Note: the PDK is modified. The flow below ran on IHP SG13G2 with a modified .lib file, in which the cells' delays, pin capacitances and power were randomly rescaled. The results are therefore not those of the original IHP SG13G2. The other PDK files (.lef, .gds, wire RC) are unchanged.

**src/rtl/dff_pkg.sv**
```systemverilog
`default_nettype none
// ============================================================================
// Module      : dff_pkg
// Description : Shared types and constants for blocks that consume the
//               edge-triggered flip-flop outputs (debouncer state encoding,
//               glitch statistics sizing).
// Revision    : 1.0 - initial release
// ============================================================================
package dff_pkg;

    // Debouncer FSM states: two stable levels, each with a qualifying state
    typedef enum logic [1:0] {
        ST_LOW      = 2'd0,
        ST_CHK_HIGH = 2'd1,
        ST_HIGH     = 2'd2,
        ST_CHK_LOW  = 2'd3
    } dff_db_state_t;

    localparam int                      GLITCH_CNT_W   = 8;
    localparam logic [GLITCH_CNT_W-1:0] GLITCH_CNT_MAX = 8'd255;

endpackage : dff_pkg
`default_nettype wire

```
**src/rtl/sync_chain.sv**
```systemverilog
`default_nettype none
// ============================================================================
// Module      : sync_chain
// Description : 1-bit multi-flop synchronizer with configurable depth and
//               reset value. Brings an asynchronous level into the clk domain.
// Revision    : 1.0 - initial release
// ============================================================================
module sync_chain #(
    parameter int   DEPTH   = 2,
    parameter logic RST_VAL = 1'b0
) (
    input  logic clk,
    input  logic rst,
    input  logic i_d,
    output logic o_q
);

    logic [DEPTH-1:0] r_stages;

    // Shift the asynchronous input through DEPTH flops; stage 0 may go metastable
    always_ff @(posedge clk) begin
        if (rst) begin
            r_stages <= {DEPTH{RST_VAL}};
        end else begin
            r_stages <= {r_stages[DEPTH-2:0], i_d};
        end
    end

    assign o_q = r_stages[DEPTH-1];

endmodule : sync_chain
`default_nettype wire

```
**src/rtl/dff_debounce_edge.sv**
```systemverilog
`default_nettype none
// ============================================================================
// Module      : dff_debounce_edge
// Description : Synchronizes the flip-flop q level, rejects pulses shorter
//               than STABLE_CYCLES enabled samples, and publishes a debounced
//               level, one-cycle rise/fall strobes, a busy flag and a
//               saturating count of rejected glitches.
// Revision    : 1.0 - initial release
// ============================================================================
module dff_debounce_edge
    import dff_pkg::*;
#(
    parameter int   SYNC_STAGES   = 2,
    parameter int   STABLE_CYCLES = 16,
    parameter logic INIT_LEVEL    = 1'b0
) (
    input  logic                    clk,
    input  logic                    rst,
    input  logic                    d_in,
    input  logic                    en,
    input  logic                    clr_stats,
    output logic                    level_out,
    output logic                    rise,
    output logic                    fall,
    output logic                    busy,
    output logic [GLITCH_CNT_W-1:0] glitch_cnt
);

    // Counter only ever needs to reach STABLE_CYCLES-1
    localparam int                c_cnt_w    = $clog2(STABLE_CYCLES);
    localparam logic [c_cnt_w-1:0] c_cnt_one  = c_cnt_w'(1);
    localparam logic [c_cnt_w-1:0] c_cnt_last = c_cnt_w'(STABLE_CYCLES - 1);

    logic                    w_s;
    logic                    w_glitch;

    dff_db_state_t           r_state;
    logic [c_cnt_w-1:0]      r_cnt;
    logic                    r_level;
    logic                    r_rise;
    logic                    r_fall;
    logic                    r_busy;
    logic [GLITCH_CNT_W-1:0] r_glitch_cnt;

    sync_chain #(
        .DEPTH   (SYNC_STAGES),
        .RST_VAL (INIT_LEVEL)
    ) u_sync (
        .clk (clk),
        .rst (rst),
        .i_d (d_in),
        .o_q (w_s)
    );

    // A candidate is rejected when the sample reverts before qualification ends
    assign w_glitch = en && (((r_state == ST_CHK_HIGH) && !w_s) ||
                             ((r_state == ST_CHK_LOW)  &&  w_s));

    // Debounce FSM with qualification counter and registered level/strobes/busy
    always_ff @(posedge clk) begin
        if (rst) begin
            r_state <= INIT_LEVEL ? ST_HIGH : ST_LOW;
            r_cnt   <= '0;
            r_level <= INIT_LEVEL;
            r_rise  <= 1'b0;
            r_fall  <= 1'b0;
            r_busy  <= 1'b0;
        end else begin
            r_rise <= 1'b0;
            r_fall <= 1'b0;
            if (en) begin
                case (r_state)
                    ST_LOW: begin
                        if (w_s) begin
                            r_state <= ST_CHK_HIGH;
                            r_cnt   <= c_cnt_one;
                            r_busy  <= 1'b1;
                        end
                    end
                    ST_CHK_HIGH: begin
                        if (!w_s) begin
                            r_state <= ST_LOW;
                            r_cnt   <= '0;
                            r_busy  <= 1'b0;
                        end else if (r_cnt == c_cnt_last) begin
                            r_state <= ST_HIGH;
                            r_cnt   <= '0;
                            r_level <= 1'b1;
                            r_rise  <= 1'b1;
                            r_busy  <= 1'b0;
                        end else begin
                            r_cnt <= r_cnt + 1'b1;
                        end
                    end
                    ST_HIGH: begin
                        if (!w_s) begin
                            r_state <= ST_CHK_LOW;
                            r_cnt   <= c_cnt_one;
                            r_busy  <= 1'b1;
                        end
                    end
                    ST_CHK_LOW: begin
                        if (w_s) begin
                            r_state <= ST_HIGH;
                            r_cnt   <= '0;
                            r_busy  <= 1'b0;
                        end else if (r_cnt == c_cnt_last) begin
                            r_state <= ST_LOW;
                            r_cnt   <= '0;
                            r_level <= 1'b0;
                            r_fall  <= 1'b1;
                            r_busy  <= 1'b0;
                        end else begin
                            r_cnt <= r_cnt + 1'b1;
                        end
                    end
                    default: begin
                        r_state <= ST_LOW;
                        r_cnt   <= '0;
                        r_busy  <= 1'b0;
                    end
                endcase
            end
        end
    end

    // Saturating glitch statistics; an explicit clear overrides a same-cycle rejection
    always_ff @(posedge clk) begin
        if (rst) begin
            r_glitch_cnt <= '0;
        end else if (clr_stats) begin
            r_glitch_cnt <= '0;
        end else if (w_glitch && (r_glitch_cnt != GLITCH_CNT_MAX)) begin
            r_glitch_cnt <= r_glitch_cnt + 1'b1;
        end
    end

    assign level_out  = r_level;
    assign rise       = r_rise;
    assign fall       = r_fall;
    assign busy       = r_busy;
    assign glitch_cnt = r_glitch_cnt;

endmodule : dff_debounce_edge
`default_nettype wire

```
**config.mk**
```make
export PLATFORM = ihp-sg13g2
export DESIGN_NAME = dff_debounce_edge
export DESIGN_NICKNAME = d
export VERILOG_FILES = /design/src/rtl/dff_pkg.sv /design/src/rtl/sync_chain.sv /design/src/rtl/dff_debounce_edge.sv
export SDC_FILE = /design/constraint.sdc
export NUM_CORES = 1
export LEC_CHECK = 0
export BUFFER_PORTS_ARGS = -buffer_cell sg13g2_buf_2
export CAP_MARGIN = 10
export CORE_AREA = 22 22 85 88
export DETAILED_ROUTE_END_ITERATION = 8
export DIE_AREA = 0 0 107 110
export LIB_FILES = /design/modified/sg13g2_stdcell_typ_1p20V_25C.lib
export PLACE_DENSITY = 0.77
export SLEW_MARGIN = 30
export SYNTH_ARGS = -nofsm -noshare
export SYNTH_HDL_FRONTEND = slang
export SYNTH_SLANG_ARGS = --single-unit
export TNS_END_PERCENT = 10
```
**constraint.sdc**
```tcl
create_clock -name clk -period 1.29 [get_ports clk]
set_clock_uncertainty 0.1 [all_clocks]
set_input_delay 0 -clock clk [delete_from_list [all_inputs] [get_ports clk]]
set_output_delay 0 -clock clk [all_outputs]
set_load 0.01 [all_outputs]
```
**ihp-sg13g2_excerpts/config.mk**
```make
# From ihp-sg13g2/config.mk (excerpt)
# The design's config.mk overrides what is set with ?=.
export DONT_USE_CELLS += \
sg13g2_lgcp_1 \
sg13g2_sighold \
sg13g2_slgcp_1 \
sg13g2_dfrbp_2
export IO_PLACER_V ?= Metal2
export IO_PLACER_H ?= Metal3
export MIN_ROUTING_LAYER    ?= Metal2
export MAX_ROUTING_LAYER    ?= Metal5
```
**ihp-sg13g2_excerpts/tech.lef**
```lef
# From ihp-sg13g2/lef/sg13g2_tech.lef (excerpt)
LAYER Metal1
  TYPE ROUTING ;
  DIRECTION HORIZONTAL ;
  PITCH 0.42 ;
  WIDTH 0.16 ;
END Metal1
LAYER Metal2
  TYPE ROUTING ;
  DIRECTION VERTICAL ;
  PITCH 0.48 ;
  WIDTH 0.20 ;
END Metal2
LAYER Metal3
  TYPE ROUTING ;
  DIRECTION HORIZONTAL ;
  PITCH 0.42 ;
  WIDTH 0.20 ;
END Metal3
LAYER Metal4
  TYPE ROUTING ;
  DIRECTION VERTICAL ;
  PITCH 0.48 ;
  WIDTH 0.20 ;
END Metal4
LAYER Metal5
  TYPE ROUTING ;
  DIRECTION HORIZONTAL ;
  PITCH 0.42 ;
  WIDTH 0.20 ;
END Metal5
# From ihp-sg13g2/lef/sg13g2_stdcell.lef (excerpt)
SITE CoreSite
  CLASS CORE ;
  SIZE 0.48 BY 3.78 ;
END CoreSite
```
**ihp-sg13g2_excerpts/setRC.tcl**
```tcl
# From ihp-sg13g2/setRC.tcl (excerpt)
# kohm/um and pF/um, for estimates until the routed wires are extracted.
set_layer_rc -layer Metal2 -resistance 2.53519E-03 -capacitance 1.69121E-04
set_layer_rc -layer Metal3 -resistance 1.54329E-03 -capacitance 1.82832E-04
set_layer_rc -layer Metal4 -resistance 6.31424E-04 -capacitance 1.66454E-04
set_layer_rc -layer Metal5 -resistance 6.84051E-04 -capacitance 8.57431E-05
set_wire_rc -signal -resistance 2.07259E-03 -capacitance 1.73072E-04
set_wire_rc -clock -resistance 2.48603E-03 -capacitance 1.44812E-04
```
**ihp-sg13g2_excerpts/modified/cells.lib**
```liberty
/* modified .lib: these are not the original PDK's values */
/* Excerpt of the modified library that the flow read. It holds, for a selection of cell families,
   the type with the most total area after synthesis (run 1). It also covers part of the worst setup
   path after layout (run 1). Delay tables are given for some arcs of that path, cut to the rows and
   columns near its slews and loads. Further tables are examples, with their first few index points
   only. Other cells, attributes and tables are omitted. */
/* /design/modified/sg13g2_stdcell_typ_1p20V_25C.lib (modified) */
library (sg13g2_stdcell_typ_1p20V_25C) {
  delay_model : table_lookup;
  capacitive_load_unit (1,pf);
  leakage_power_unit : "1pW";
  time_unit : "1ns";
  voltage_unit : "1V";
  nom_voltage : 1.2;
  power_lut_template (POWER_7x7ds1) {
    variable_1 : input_transition_time;
    variable_2 : total_output_net_capacitance;
  }
  lu_table_template (TIMING_DELAY_7x7ds1) {
    variable_1 : input_net_transition;
    variable_2 : total_output_net_capacitance;
  }
  power_lut_template (passive_POWER_7x1ds1) {
    variable_1 : input_transition_time;
  }
  cell (sg13g2_a21oi_1) {
    area : 9.072;
    cell_leakage_power : 146.531;
    pin (Y) {
      direction : "output";
      function : "!((A1*A2)+B1)";
      timing () {
        related_pin : "A1";
        timing_sense : negative_unate;
        timing_type : combinational;
        cell_rise (TIMING_DELAY_7x7ds1) {
          index_1 ("0.0186, 0.0966");
          index_2 ("0.001, 0.0234");
          values ( \
            "0.0694271, 0.26448", \
            "0.107519, 0.31252" \
          );
        }
      }
      internal_power () {
        related_pin : "B1";
        rise_power (POWER_7x7ds1) {
          index_1 ("0.0186, 0.0966, 0.174");
          index_2 ("0.001, 0.0234, 0.039");
          values ( \
            "0.00315284, 0.00378189, 0.00372386", \
            "0.00306927, 0.00343201, 0.00349954", \
            "0.00328577, 0.00332439, 0.00340805" \
          );
        }
      }
    }
    pin (A1) {
      direction : "input";
      capacitance : 0.00256183;
    }
    pin (A2) {
      direction : "input";
      capacitance : 0.00259207;
    }
    pin (B1) {
      direction : "input";
      capacitance : 0.00244655;
    }
  }
  cell (sg13g2_and3_1) {
    area : 12.7008;
    cell_leakage_power : 137.862;
    pin (X) {
      direction : "output";
      function : "(A*B*C)";
    }
    pin (A) {
      direction : "input";
      capacitance : 0.00187643;
    }
    pin (B) {
      direction : "input";
      capacitance : 0.00186066;
    }
    pin (C) {
      direction : "input";
      capacitance : 0.00186664;
    }
  }
  cell (sg13g2_and4_1) {
    area : 14.5152;
    pin (X) {
      direction : "output";
      function : "(A*B*C*D)";
      timing () {
        related_pin : "C";
        timing_sense : positive_unate;
        timing_type : combinational;
        cell_rise (TIMING_DELAY_7x7ds1) {
          index_1 ("0.174, 0.3294, 0.6408");
          index_2 ("0.001, 0.0234");
          values ( \
            "0.272775, 0.397213", \
            "0.322711, 0.451791", \
            "0.39719, 0.534358" \
          );
        }
      }
    }
    pin (A) {
      direction : "input";
      capacitance : 0.00175363;
    }
    pin (B) {
      direction : "input";
      capacitance : 0.00184688;
    }
    pin (C) {
      direction : "input";
      capacitance : 0.00184348;
    }
    pin (D) {
      direction : "input";
      capacitance : 0.00184937;
    }
  }
  cell (sg13g2_buf_8) {
    area : 23.5872;
    cell_leakage_power : 498.737;
    pin (X) {
      direction : "output";
      function : "A";
      timing () {
        related_pin : "A";
        timing_sense : positive_unate;
        timing_type : combinational;
        cell_rise (TIMING_DELAY_7x7ds1) {
          index_1 ("0.0186, 0.0966, 0.174");
          index_2 ("0.001, 0.1872, 0.312");
          values ( \
            "0.0776599, 0.178908, 0.239883", \
            "0.130213, 0.233096, 0.293864", \
            "0.164404, 0.270016, 0.330653" \
          );
        }
      }
    }
    pin (A) {
      direction : "input";
      capacitance : 0.00745223;
    }
  }
  cell (sg13g2_dfrbpq_1) {
    area : 48.9888;
    cell_leakage_power : 459.464;
    pin (Q) {
      direction : "output";
      function : "IQ";
    }
    pin (CLK) {
      direction : "input";
      capacitance : 0.00224344;
      internal_power () {
        rise_power (passive_POWER_7x1ds1) {
          index_1 ("0.0186, 0.0966, 0.174");
          values ( \
            "0.0169016, 0.0163106, 0.016351" \
          );
        }
      }
    }
    pin (D) {
      direction : "input";
      capacitance : 0.00114989;
    }
    pin (RESET_B) {
      direction : "input";
      capacitance : 0.00412019;
    }
    ff (IQ,IQN) {
      clear : "RESET_B'";
      clocked_on : "CLK";
      next_state : "D";
    }
  }
  cell (sg13g2_dfrbpq_2) {
    area : 50.8032;
    pin (Q) {
      direction : "output";
      function : "IQ";
      timing () {
        related_pin : "CLK";
        timing_sense : non_unate;
        timing_type : rising_edge;
        cell_rise (TIMING_DELAY_7x7ds1) {
          index_1 ("0.0186, 0.0966");
          index_2 ("0.001, 0.0468, 0.078");
          values ( \
            "0.162455, 0.232068, 0.27432", \
            "0.198877, 0.268481, 0.310702" \
          );
        }
      }
    }
    pin (CLK) {
      direction : "input";
      capacitance : 0.00225104;
    }
    pin (D) {
      direction : "input";
      capacitance : 0.00115286;
    }
    pin (RESET_B) {
      direction : "input";
      capacitance : 0.00415588;
    }
    ff (IQ,IQN) {
      clear : "RESET_B'";
      clocked_on : "CLK";
      next_state : "D";
    }
  }
  cell (sg13g2_inv_1) {
    area : 5.4432;
    cell_leakage_power : 95.1348;
    pin (Y) {
      direction : "output";
      function : "!(A)";
      timing () {
        related_pin : "A";
        timing_sense : negative_unate;
        timing_type : combinational;
        cell_rise (TIMING_DELAY_7x7ds1) {
          index_1 ("0.0186, 0.0966, 0.174");
          index_2 ("0.001, 0.0234, 0.039");
          values ( \
            "0.0359882, 0.14857, 0.22424", \
            "0.0697084, 0.222913, 0.301598", \
            "0.0865538, 0.281803, 0.369665" \
          );
        }
      }
    }
    pin (A) {
      direction : "input";
      capacitance : 0.00220794;
    }
  }
  cell (sg13g2_mux2_1) {
    area : 18.144;
    cell_leakage_power : 270.973;
    pin (X) {
      direction : "output";
      function : "(!S*A0)+(S*A1)";
      timing () {
        related_pin : "A0";
        timing_sense : positive_unate;
        timing_type : combinational;
        cell_rise (TIMING_DELAY_7x7ds1) {
          index_1 ("0.0186, 0.0966");
          index_2 ("0.001, 0.0234");
          values ( \
            "0.107312, 0.203237", \
            "0.155551, 0.251927" \
          );
        }
      }
    }
    pin (A0) {
      direction : "input";
      capacitance : 0.00214102;
    }
    pin (A1) {
      direction : "input";
      capacitance : 0.00222115;
    }
    pin (S) {
      direction : "input";
      capacitance : 0.00388874;
    }
  }
  cell (sg13g2_nand2_1) {
    area : 7.2576;
    cell_leakage_power : 113.744;
    pin (Y) {
      direction : "output";
      function : "!(A*B)";
    }
    pin (A) {
      direction : "input";
      capacitance : 0.0024819;
    }
    pin (B) {
      direction : "input";
      capacitance : 0.00256118;
    }
  }
  cell (sg13g2_nand3_1) {
    area : 9.072;
    pin (Y) {
      direction : "output";
      function : "!(A*B*C)";
      timing () {
        related_pin : "A";
        timing_sense : negative_unate;
        timing_type : combinational;
        cell_fall (TIMING_DELAY_7x7ds1) {
          index_1 ("0.0186, 0.0966");
          index_2 ("0.001, 0.0234, 0.039");
          values ( \
            "0.0628193, 0.257747, 0.390828", \
            "0.0992715, 0.310426, 0.444264" \
          );
        }
      }
    }
    pin (A) {
      direction : "input";
      capacitance : 0.0024766;
    }
    pin (B) {
      direction : "input";
      capacitance : 0.00258816;
    }
    pin (C) {
      direction : "input";
      capacitance : 0.00256209;
    }
  }
  cell (sg13g2_nor2_1) {
    area : 7.2576;
    cell_leakage_power : 66.3388;
    pin (Y) {
      direction : "output";
      function : "!(A+B)";
      internal_power () {
        related_pin : "B";
        rise_power (POWER_7x7ds1) {
          index_1 ("0.0186, 0.0966, 0.174");
          index_2 ("0.001, 0.0234");
          values ( \
            "0.00343525, 0.00407778", \
            "0.00330696, 0.00368824", \
            "0.00354394, 0.00365422" \
          );
        }
      }
    }
    pin (A) {
      direction : "input";
      capacitance : 0.00231092;
    }
    pin (B) {
      direction : "input";
      capacitance : 0.00221849;
    }
  }
  cell (sg13g2_nor3_2) {
    area : 16.3296;
    pin (Y) {
      direction : "output";
      function : "!(A+B+C)";
      timing () {
        related_pin : "C";
        timing_sense : negative_unate;
        timing_type : combinational;
        cell_fall (TIMING_DELAY_7x7ds1) {
          index_1 ("0.0186, 0.0966");
          index_2 ("0.001, 0.0468, 0.078");
          values ( \
            "0.030463, 0.104304, 0.152361", \
            "0.0603128, 0.168831, 0.220845" \
          );
        }
      }
    }
    pin (A) {
      direction : "input";
      capacitance : 0.00437736;
    }
    pin (B) {
      direction : "input";
      capacitance : 0.00437137;
    }
    pin (C) {
      direction : "input";
      capacitance : 0.00423461;
    }
  }
  cell (sg13g2_nor4_2) {
    area : 21.7728;
    pin (Y) {
      direction : "output";
      function : "!(A+B+C+D)";
      timing () {
        related_pin : "B";
        timing_sense : negative_unate;
        timing_type : combinational;
        cell_rise (TIMING_DELAY_7x7ds1) {
          index_1 ("0.0966, 0.174");
          index_2 ("0.001, 0.0468");
          values ( \
            "0.183163, 0.566992", \
            "0.206115, 0.596507" \
          );
        }
      }
    }
    pin (A) {
      direction : "input";
      capacitance : 0.00437675;
    }
    pin (B) {
      direction : "input";
      capacitance : 0.00434504;
    }
    pin (C) {
      direction : "input";
      capacitance : 0.00431077;
    }
    pin (D) {
      direction : "input";
      capacitance : 0.00420582;
    }
  }
  cell (sg13g2_o21ai_1) {
    area : 9.072;
    cell_leakage_power : 168.431;
    pin (Y) {
      direction : "output";
      function : "!((A1+A2)*B1)";
      timing () {
        related_pin : "A1";
        timing_sense : negative_unate;
        timing_type : combinational;
        cell_rise (TIMING_DELAY_7x7ds1) {
          index_1 ("0.0186, 0.0966, 0.174");
          index_2 ("0.001, 0.0234, 0.039");
          values ( \
            "0.098257, 0.328732, 0.486546", \
            "0.140162, 0.376367, 0.534598", \
            "0.167409, 0.417135, 0.575945" \
          );
        }
      }
    }
    pin (A1) {
      direction : "input";
      capacitance : 0.00350641;
    }
    pin (A2) {
      direction : "input";
      capacitance : 0.00347422;
    }
    pin (B1) {
      direction : "input";
      capacitance : 0.00333802;
    }
  }
  cell (sg13g2_or2_1) {
    area : 9.072;
    cell_leakage_power : 181.534;
    pin (X) {
      direction : "output";
      function : "(A+B)";
      timing () {
        related_pin : "A";
        timing_sense : positive_unate;
        timing_type : combinational;
        cell_rise (TIMING_DELAY_7x7ds1) {
          index_1 ("0.0186, 0.0966, 0.174");
          index_2 ("0.001, 0.0234, 0.039");
          values ( \
            "0.0946961, 0.205533, 0.2785", \
            "0.157131, 0.268847, 0.341904", \
            "0.197395, 0.310572, 0.383559" \
          );
        }
      }
    }
    pin (A) {
      direction : "input";
      capacitance : 0.00222187;
    }
    pin (B) {
      direction : "input";
      capacitance : 0.00206741;
    }
  }
  cell (sg13g2_tiehi) {
    area : 7.2576;
    cell_leakage_power : 66.776;
    pin (L_HI) {
      direction : "output";
      function : "1";
    }
  }
  cell (sg13g2_xor2_1) {
    area : 14.5152;
    cell_leakage_power : 243.958;
    pin (X) {
      direction : "output";
      function : "(A^B)";
      timing () {
        related_pin : "A";
        timing_sense : non_unate;
        timing_type : combinational;
        cell_rise (TIMING_DELAY_7x7ds1) {
          index_1 ("0.0186, 0.0966, 0.174");
          index_2 ("0.001, 0.0234");
          values ( \
            "0.0681224, 0.221174", \
            "0.101314, 0.25957", \
            "0.121626, 0.291891" \
          );
        }
      }
    }
    pin (A) {
      direction : "input";
      capacitance : 0.0052282;
    }
    pin (B) {
      direction : "input";
      capacitance : 0.00467341;
    }
  }
}
```
(results with the modified .lib)
# Cells and area after synthesis (run 1), for the excerpt's cell types

Cells by type:

| library cell     | number | area of all instances (sq um) |
|---|---|---|
| dfrbpq_1         | 20     | 979.8 |
| nor2_1           | 13     | 94.3 |
| a21oi_1          | 9      | 81.6 |
| mux2_1           | 4      | 72.6 |
| o21ai_1          | 6      | 54.4 |
| nor4_2           | 2      | 43.5 |
| and3_1           | 3      | 38.1 |
| inv_1            | 7      | 38.1 |
| nand2_1          | 5      | 36.3 |
| nand3_1          | 4      | 36.3 |
| buf_8            | 1      | 23.6 |
| or2_1            | 2      | 18.1 |
| and4_1           | 1      | 14.5 |
| xor2_1           | 1      | 14.5 |
| tiehi            | 1      | 7.3 |
| other types (15) | 34     | 353.7 |
| total            | 113    | 1906.8 |

# Slew, load and delay along the final worst setup path (run 1)

Loads are pin plus wire capacitance. Wire resistance can move a delay away from a plain table lookup.

Kind: register to register
Launch clock arrival: 0.2712 ns

Arcs:

| library cell | timing arc | edges      | input wire delay (ns) | input transition (ns) | fanout | load capacitance (pF) | cell delay (ns) |
|---|---|---|---|---|---|---|---|
| dfrbpq_2     | CLK->Q     | rise->rise | 0.0000                | 0.0768                | 2      | 0.0084                | 0.2009 |
| nand3_1      | A->Y       | rise->fall | 0.0001                | 0.0311                | 2      | 0.0111                | 0.1572 |
| nor4_2       | B->Y       | fall->rise | 0.0002                | 0.1596                | 5      | 0.0205                | 0.3673 |
| and4_1       | C->X       | rise->rise | 0.0004                | 0.3159                | 1      | 0.0077                | 0.3567 |
| nor3_2       | C->Y       | rise->fall | 0.0001                | 0.0864                | 1      | 0.0050                | 0.0656 |

Data arrival time: 1.4198 ns
Data required time: 1.3345 ns
Slack: -0.0852 ns

(results with the modified .lib)
==> impl_table.tex, run 1 <==
\begin{tabular}{lr}
\hline
Metric & Value \\
\hline
\multicolumn{2}{l}{\textbf{Run status}} \\
Run status & finished, violations left \\
Failing checks & negative setup slack \\
\multicolumn{2}{l}{\textbf{Die}} \\
Die Footprint & about 12000 um\^{}2 \\
Row count & 17 \\
Chip width & 107 um \\
Total number of tap cells & 0 \\
Die height & about 110 um \\
Top Ports & 17 \\
Placeable core region & approximately 4000 um\^{}2 \\
Initial Utilization & a little under half \\
\multicolumn{2}{l}{\textbf{Critical path}} \\
Arrival time of the worst setup path & 1.42 ns \\
Critical path fanouts, max & 5 \\
Worst R2R Path Depth & 4 \\
Type of element launching the critical path & flop \\
Required time reported for the critical path endpoint & about 1.3 ns \\
Critical path endpoint category & flop \\
Slack of the worst reg-to-reg path & -0.09 ns \\
Worst Setup Path Type & reg -> reg \\
Critical register-to-register path endpoint & glitch\_cnt[6]\$\_SDFFE\_PP0P\_ \\
Startpoint of the lowest-slack register-to-register path & glitch\_cnt[4]\$\_SDFFE\_PP0P\_ \\
\multicolumn{2}{l}{\textbf{Min path}} \\
Startpoint of the tightest hold check path & rst \\
Worst Hold Class & in -> reg \\
Hold path cells & 3 \\
Worst hold path endpoint & r\_cnt[0]\$\_SDFFE\_PP0P\_ \\
\multicolumn{2}{l}{\textbf{Cells and area}} \\
Final antenna diode count & 0 \\
NumNets Final & approximately 190 \\
Share of post-route cells with drive strength above 1 & 23.0\% \\
Filler Cell Count & between 200 and 250 \\
Layout Area Growth over Synthesis & 29.5\% \\
\multicolumn{2}{l}{\textbf{Synthesis}} \\
Avg Synthesized Cell Area & between 15 and 20 um\^{}2 \\
Yosys cell types & 30 \\
Part of the Yosys area used for sequential elements & about half \\
Netlist area before placement & about 1900 um\^{}2 \\
Number of cells produced by synthesis & between 100 and 150 \\
Post-synthesis sequential element count & 20 \\
Number of warnings printed during yosys synthesis & 1 \\
\multicolumn{2}{l}{\textbf{STA}} \\
Unrepaired setup endpoints after global routing & true \\
Endpoints failing setup & 6 \\
Pins over their slew limit & 0 \\
Final worst path period share & 107\% \\
F\_max & 727 MHz \\
Hold\_ws & 0.0388 ns \\
Tightest slew margin relative to the limit & 87.4\% \\
Hold Violations, Final & 0 \\
Min Clock Period, post-route & around 1.4 ns \\
Number of max-fanout violations in the final report & 0 \\
Final worst-path setup slack & -0.0852 ns \\
Setup TNS Final & -0.185 ns \\
Actual slew at the worst max-slew pin & 0.316 ns \\
\multicolumn{2}{l}{\textbf{Routing}} \\
Metal2 layer wirelength in the final routing & 2130 um \\
Violation count after the first detailed-route iteration & 66 \\
Vias per cell & 5.24 \\
Wire length per cell & about 19 um \\
Initial DRT Pass Iterations & 4 \\
Count of unresolved DRC violations after routing & 0 \\
Antenna viol nets, final & 0 \\
Total via count after detailed routing & between 900 and 1000 \\
Metal3 wirelength from detailed routing & approximately 1300 um \\
Total wirelength of the detailed-routed design & 3450 um \\
Detailed-routed wire length on Metal4 & around 60 um \\
\multicolumn{2}{l}{\textbf{Clock network}} \\
Maximum root-to-sink buffer count & 2 \\
Number of CTS-inserted buffers & 5 \\
Clock transition at the registers of the reported paths & roughly 0.080 ns \\
CTS tree & built \\
H-Tree Level Count & 2 \\
Clk sinks & 20 \\
Root Driver & buf\_2 \\
Clock Latency Late Sink & roughly 0.27 ns \\
\multicolumn{2}{l}{\textbf{Global route}} \\
Total global routing track utilization & $\sim$4.2\% \\
First-pass GRT wire length & $\sim$5300 um \\
Antenna violations before repair & 0 \\
Global-route congestion overflow total & 0 \\
Largest net degree at the start of global routing & 8 \\
Number of global-route vias before repair & around 870 \\
\multicolumn{2}{l}{\textbf{Place}} \\
Final HPWL DP & 2630 um \\
Gp weighted congestion & between 0.4 and 0.5 \\
Worst Setup Slack post-DPL & -0.0348 ns \\
Total of buffers placed on input and output ports & 16 \\
\multicolumn{2}{l}{\textbf{Power}} \\
Leakage power summed over all cells & 116 nW \\
Cell area power density & around 650 nW/um\^{}2 \\
Worst voltage drop across the vdd grid & 4.61 mV \\
Post-layout power & between 1.5 and 2 mW \\
\multicolumn{2}{l}{\textbf{Run}} \\
Max-cap violation count & 0 \\
\hline
\end{tabular}
## Yosys cell counts (all sizes together)
cell type	n	area (um^2)
dfrbpq	20	980
nand3b	1	12.7
a22oi	3	32.5
nor2	13	94.3
and3	3	38.1
nor2b	7	63.5
nand2b	1	9.07
a21oi	9	81.6
or2	2	18.1
mux2	5	92.5
or3	1	12.7
o21ai	6	54.4
nand3	4	36.3
and4	1	14.5
nor3	5	45.4
and2	4	36.3
nor4	5	76.2
a21o	1	12.7
buf	4	52.6
or4	1	14.5
nand4	2	21.8
inv	7	38.1
nand2	6	47.2
tiehi	1	7.26
xor2	1	14.5
## cell type report
type	instances	area (um^2)	area share, %
flip-flops and latches	20	991	40.1
multi-input cells	81	862	34.9
repair buffers	45	388	15.7
tie cells	20	145	5.88
clock buffers	5	45.4	1.84
inverters	7	38.1	1.54
## layout by cell type (no fill, tap or decap)
cell / netlist / final
a21o_1: 1 / 1
a21oi_1: 9 / 7
a21oi_2: 0 / 2
a22oi_1: 3 / 3
and2_1: 4 / 2
and2_2: 0 / 2
and3_1: 3 / 3
and4_1: 1 / 1
buf_1: 2 / 23
buf_2: 0 / 24
dfrbpq_1: 20 / 14
dfrbpq_2: 0 / 6
dlygate4sd3_1: 0 / 3
inv_1: 7 / 7
mux2_1: 4 / 4
mux2_2: 1 / 1
nand2_1: 5 / 4
nand2_2: 1 / 2
nand2b_1: 1 / 1
nand3_1: 4 / 4
nand3b_1: 1 / 1
nand4_1: 2 / 2
nor2_1: 13 / 13
nor2b_1: 7 / 7
nor3_1: 5 / 3
nor3_2: 0 / 2
nor4_1: 3 / 3
nor4_2: 2 / 2
o21ai_1: 6 / 6
or2_1: 2 / 2
or3_1: 1 / 1
or4_1: 1 / 1
tiehi: 1 / 20
xor2_1: 1 / 1
## metrics by stage
stage	instances	cell area [um^2]	utilization (%)
2_1_floorplan	132	2040	-
3_3_place_gp	166	2300	56.9
3_5_place_dp	166	2300	56.9
4_1_cts	174	2400	59.3
5_1_grt	178	2470	61.1
6_report	178	2470	61.1
## state kept, by name, indices dropped and copies added (netlist names)
register,count
busy,1
fall,1
glitch_cnt,8
level_out,1
r_cnt,4
r_state,2
rise,1
u_sync.r_stages,2
## worst max-delay path by stage
stage                          startpoint  slack (ns)                          to
2_1_floorplan  glitch_cnt[0]$_SDFFE_PP0P_        0.01  glitch_cnt[1]$_SDFFE_PP0P_
3_3_place_gp      r_state[1]$_SDFFE_PP0P_        0.03  glitch_cnt[4]$_SDFFE_PP0P_
3_5_place_dp      r_state[0]$_SDFFE_PP0P_       -0.03  glitch_cnt[6]$_SDFFE_PP0P_
4_1_cts           r_state[1]$_SDFFE_PP0P_       -0.06  glitch_cnt[6]$_SDFFE_PP0P_
5_1_grt        glitch_cnt[4]$_SDFFE_PP0P_       -0.17  glitch_cnt[6]$_SDFFE_PP0P_
6_report       glitch_cnt[4]$_SDFFE_PP0P_       -0.09  glitch_cnt[6]$_SDFFE_PP0P_
## worst max-delay path, cell delays in order (launching register included)
cell      delay, ns
dfrbpq_2       0.20
nand3_1        0.16
nor4_2         0.37
and4_1         0.36
nor3_2         0.07
## repair_timing
item | in CTS | in global routing
hold endpoints to repair | 3 | 0
gates cloned | 0 | 0
endpoints found under the setup margin | 6 | 16
setup buffers | 0 | 4
hold buffers | 3 | 0
gates resized for setup | 0 | 13
pin swaps | 3 | 16
## metal layers
metal | global-route usage (%) | up-vias | share of wire [%]
Metal5 | 0 | - | 0
Metal3 | 5.48 | 20 | 37
Metal1 | - | 518 | -
Metal2 | 11.8 | 395 | 62
Metal4 | 0 | 0 | 1.7
## kinds of logic (layout without fill, tap and decap cells)
kind of cell / Yosys count / count (layout) / share of synthesized area, %
multiplexers: 5 / 5 / 4.85
flip-flops: 20 / 20 / 51.4
other: 1 / 20 / 0.381
buffers and inverters: 11 / 57 / 4.76
AO/OA/AOI/OAI: 19 / 19 / 9.51
XOR/XNOR: 1 / 1 / 0.761
AND/OR/NAND/NOR: 56 / 56 / 28.4
## report_power, final
part	switching [mW]	internal (mW)
Combinational	0.0273	0.0405
Sequential	0.00345	1.29
Clock	0.112	0.130
Total	0.142	1.46
(Power assumes the default switching activity.)
==> run 2, diff against run 1 <==
- PLACE_DENSITY: 0.77 -> default
- PLACE_DENSITY_LB_ADDON: default -> 0.15
(results with the modified .lib)
==> run 2 against run 1 <==
Effect of this change:
- highest routed layer unchanged
- the run ends with negative hold slack, negative setup slack unresolved
- clock-buffer cell count is the same
- combinational power fell by 3.1%
- fmax is 0.19% lower
- critical path depth rose by 1
- flip-flop and latch count unchanged
- non-clock buffer count is 1 lower
==> impl_table.tex, run 2 (same netlist as run 1, synthesis figures left out) <==
\begin{tabular}{lr}
\hline
Metric & Value \\
\hline
\multicolumn{2}{l}{\textbf{Run status}} \\
Run status & finished, violations left (unchanged) \\
Failing checks & negative hold slack, negative setup slack (was negative setup slack) \\
\multicolumn{2}{l}{\textbf{Critical path}} \\
Worst Setup Path Type & reg -> reg (unchanged) \\
Worst R2R Path Depth & 5 (was 4) \\
Startpoint of the most critical setup path & r\_state[0]\$\_SDFFE\_PP0P\_ (was glitch\_cnt[4]\$\_SDFFE\_PP0P\_) \\
Startpoint of the lowest-slack register-to-register path & r\_state[0]\$\_SDFFE\_PP0P\_ (was glitch\_cnt[4]\$\_SDFFE\_PP0P\_) \\
Critical register-to-register path endpoint & glitch\_cnt[4]\$\_SDFFE\_PP0P\_ (was glitch\_cnt[6]\$\_SDFFE\_PP0P\_) \\
Slack of the worst reg-to-reg path & -0.09 ns (about the same) \\
Required time reported for the critical path endpoint & 1.34 ns (was 1.33 ns) \\
Critical path fanouts, max & 5 (unchanged) \\
Setup crit end & glitch\_cnt[4]\$\_SDFFE\_PP0P\_ (was glitch\_cnt[6]\$\_SDFFE\_PP0P\_) \\
Critical path endpoint category & flop (unchanged) \\
Arrival time of the worst setup path & 1.43 ns (was 1.42 ns) \\
Type of element launching the critical path & flop (unchanged) \\
\multicolumn{2}{l}{\textbf{Routing}} \\
Total wirelength of the detailed-routed design & 3570 um (was 3450 um) \\
Antenna viol nets, final & 0 (unchanged) \\
Vias per cell & 5.16 (was 5.24) \\
Count of unresolved DRC violations after routing & 0 (unchanged) \\
Initial DRT Pass Iterations & 4 (unchanged) \\
Total via count after detailed routing & 913 (was 933) \\
Violation count after the first detailed-route iteration & 69 (was 66) \\
Wire length per cell & 20.1 um (was 19.4 um) \\
\multicolumn{2}{l}{\textbf{Global route}} \\
First-pass GRT wire length & 5580 um (was 5280 um) \\
Global-route congestion overflow total & 0 (unchanged) \\
Number of global-route vias before repair & 956 (was 871) \\
Antenna violations before repair & 0 (unchanged) \\
Largest net degree at the start of global routing & 9 (was 8) \\
Total global routing track utilization & 4.40\% (was 4.15\%) \\
\multicolumn{2}{l}{\textbf{Clock network}} \\
Clock Latency Late Sink & 0.27 ns (about the same) \\
Root Driver & buf\_2 (unchanged) \\
CTS tree & built (unchanged) \\
H-Tree Level Count & 2 (unchanged) \\
Number of CTS-inserted buffers & 5 (unchanged) \\
Maximum root-to-sink buffer count & 2 (unchanged) \\
Clock transition at the registers of the reported paths & 0.07 ns (was 0.08 ns) \\
Clk sinks & 20 (unchanged) \\
\multicolumn{2}{l}{\textbf{STA}} \\
Setup TNS Final & -0.513 ns (was -0.185 ns) \\
Min Clock Period, post-route & 1.38 ns (about the same) \\
Final worst-path setup slack & -0.0879 ns (was -0.0852 ns) \\
Final worst path period share & 107\% (about the same) \\
Endpoints failing setup & 10 (was 6) \\
Actual slew at the worst max-slew pin & 0.311 ns (was 0.316 ns) \\
F\_max & 726 MHz (was 727 MHz) \\
Hold\_ws & -0.0125 ns (was 0.0388 ns) \\
Unrepaired setup endpoints after global routing & true (unchanged) \\
Tightest slew margin relative to the limit & 87.6\% (was 87.4\%) \\
Hold Violations, Final & 1 (was 0) \\
Pins over their slew limit & 0 (unchanged) \\
Number of max-fanout violations in the final report & 0 (unchanged) \\
\multicolumn{2}{l}{\textbf{Place}} \\
Final HPWL DP & 2740 um (was 2630 um) \\
Total of buffers placed on input and output ports & 16 (unchanged) \\
Gp weighted congestion & 0.482 (was 0.469) \\
Worst Setup Slack post-DPL & -0.0394 ns (was -0.0348 ns) \\
\multicolumn{2}{l}{\textbf{Die}} \\
Chip width & 107 um (unchanged) \\
Die Footprint & 11800 um\^{}2 (unchanged) \\
Die height & 110 um (unchanged) \\
Placeable core region & 4040 um\^{}2 (unchanged) \\
Total number of tap cells & 0 (unchanged) \\
Top Ports & 17 (unchanged) \\
Row count & 17 (unchanged) \\
Initial Utilization & 47.2\% (unchanged) \\
\multicolumn{2}{l}{\textbf{Cells and area}} \\
Largest register FFs & 8 (unchanged) \\
Area occupied by multi-input gates & 875 um\^{}2 (was 862 um\^{}2) \\
Filler Cell Count & 228 (was 230) \\
Sequential cell area & 980 um\^{}2 (was 991 um\^{}2) \\
Final antenna diode count & 0 (unchanged) \\
NumNets Final & 184 (was 185) \\
Post-route core utilization & 60.9\% (was 61.1\%) \\
Layout Area Growth over Synthesis & 29.1\% (was 29.5\%) \\
Top library cells by usage in the layout, fill and taps aside & buf\_2, buf\_1, dfrbpq\_1, tiehi, nor2\_1 (was buf\_2, buf\_1, tiehi, dfrbpq\_1, nor2\_1) \\
Share of post-route cells with drive strength above 1 & 19.8\% (was 23.0\%) \\
\multicolumn{2}{l}{\textbf{Run}} \\
Max-cap violation count & 0 (unchanged) \\
\multicolumn{2}{l}{\textbf{Power}} \\
Cell area power density & 648 nW/um\^{}2 (about the same) \\
Post-layout power & 1.59 mW (was 1.60 mW) \\
Worst voltage drop across the vdd grid & 4.60 mV (was 4.61 mV) \\
Leakage power summed over all cells & 116 nW (about the same) \\
\multicolumn{2}{l}{\textbf{Min path}} \\
Worst Hold Class & in -> reg (unchanged) \\
Hold path cells & 4 (was 3) \\
\hline
\end{tabular}
run 2: changes by cell type in the layout (fill, tap and decap cells not counted), sizes merged:
cell	delta
buf	-1
run 2: routing by layer:
metal / track usage (%) / routed length, um / vias to the layer above
Metal5: 0 / 0 / -
Metal4: 0 / 62 / 0
Metal3: 6.69 / 1390 / 16
Metal2: 11.4 / 2120 / 380
Metal1: - / - / 517
run 2: worst max-delay path, cell delays in order, from the launching register on:
cell      delay (ns)
dfrbpq_1        0.24
nand2_2         0.14
buf_1           0.14
nor4_2          0.23
or2_1           0.21
and3_1          0.20
run 2: how the worst min path moves through the flow:
stage,startpoint,end,slack [ns]
global route,rst,glitch_cnt[4]$_SDFFE_PP0P_,0.01
floorplan,rst,fall$_SDFF_PP0_,-0.03
global placement,d_in,u_sync.r_stages[0]$_SDFF_PP0_,0.1
CTS,rst,r_cnt[1]$_SDFFE_PP0P_,-0.14
finish,rst,glitch_cnt[2]$_SDFFE_PP0P_,-0.01
detailed placement,d_in,u_sync.r_stages[0]$_SDFF_PP0_,0.10
run 2: layout make-up:
type	count	area share [%]
sequential	20	39.8
tie	20	5.90
timing repair buffer	44	15.4
inverter	7	1.55
clock buffer	5	1.84
multi-input combinational	81	35.5
run 2: repair_timing:
action,CTS,global route
setup buffers,1,1
endpoints found under the hold margin,7,4
hold buffers,2,1
endpoints found under the setup margin,12,18
resized for setup,2,6
pin swaps,8,6
run 2: stage by stage:
stage / instances / instance area (um^2)
floorplan: 132 / 2040
finish: 177 / 2460
CTS: 175 / 2410
global placement: 167 / 2310
global route: 177 / 2460
detailed placement: 167 / 2310
run 2: power breakdown:
| group | internal [mW] | switching [mW] |
|---|---|---|
| registers | 1.28 | 0.00315 |
| logic | 0.0388 | 0.0269 |
| clock network | 0.130 | 0.111 |
| total | 1.45 | 0.141 |
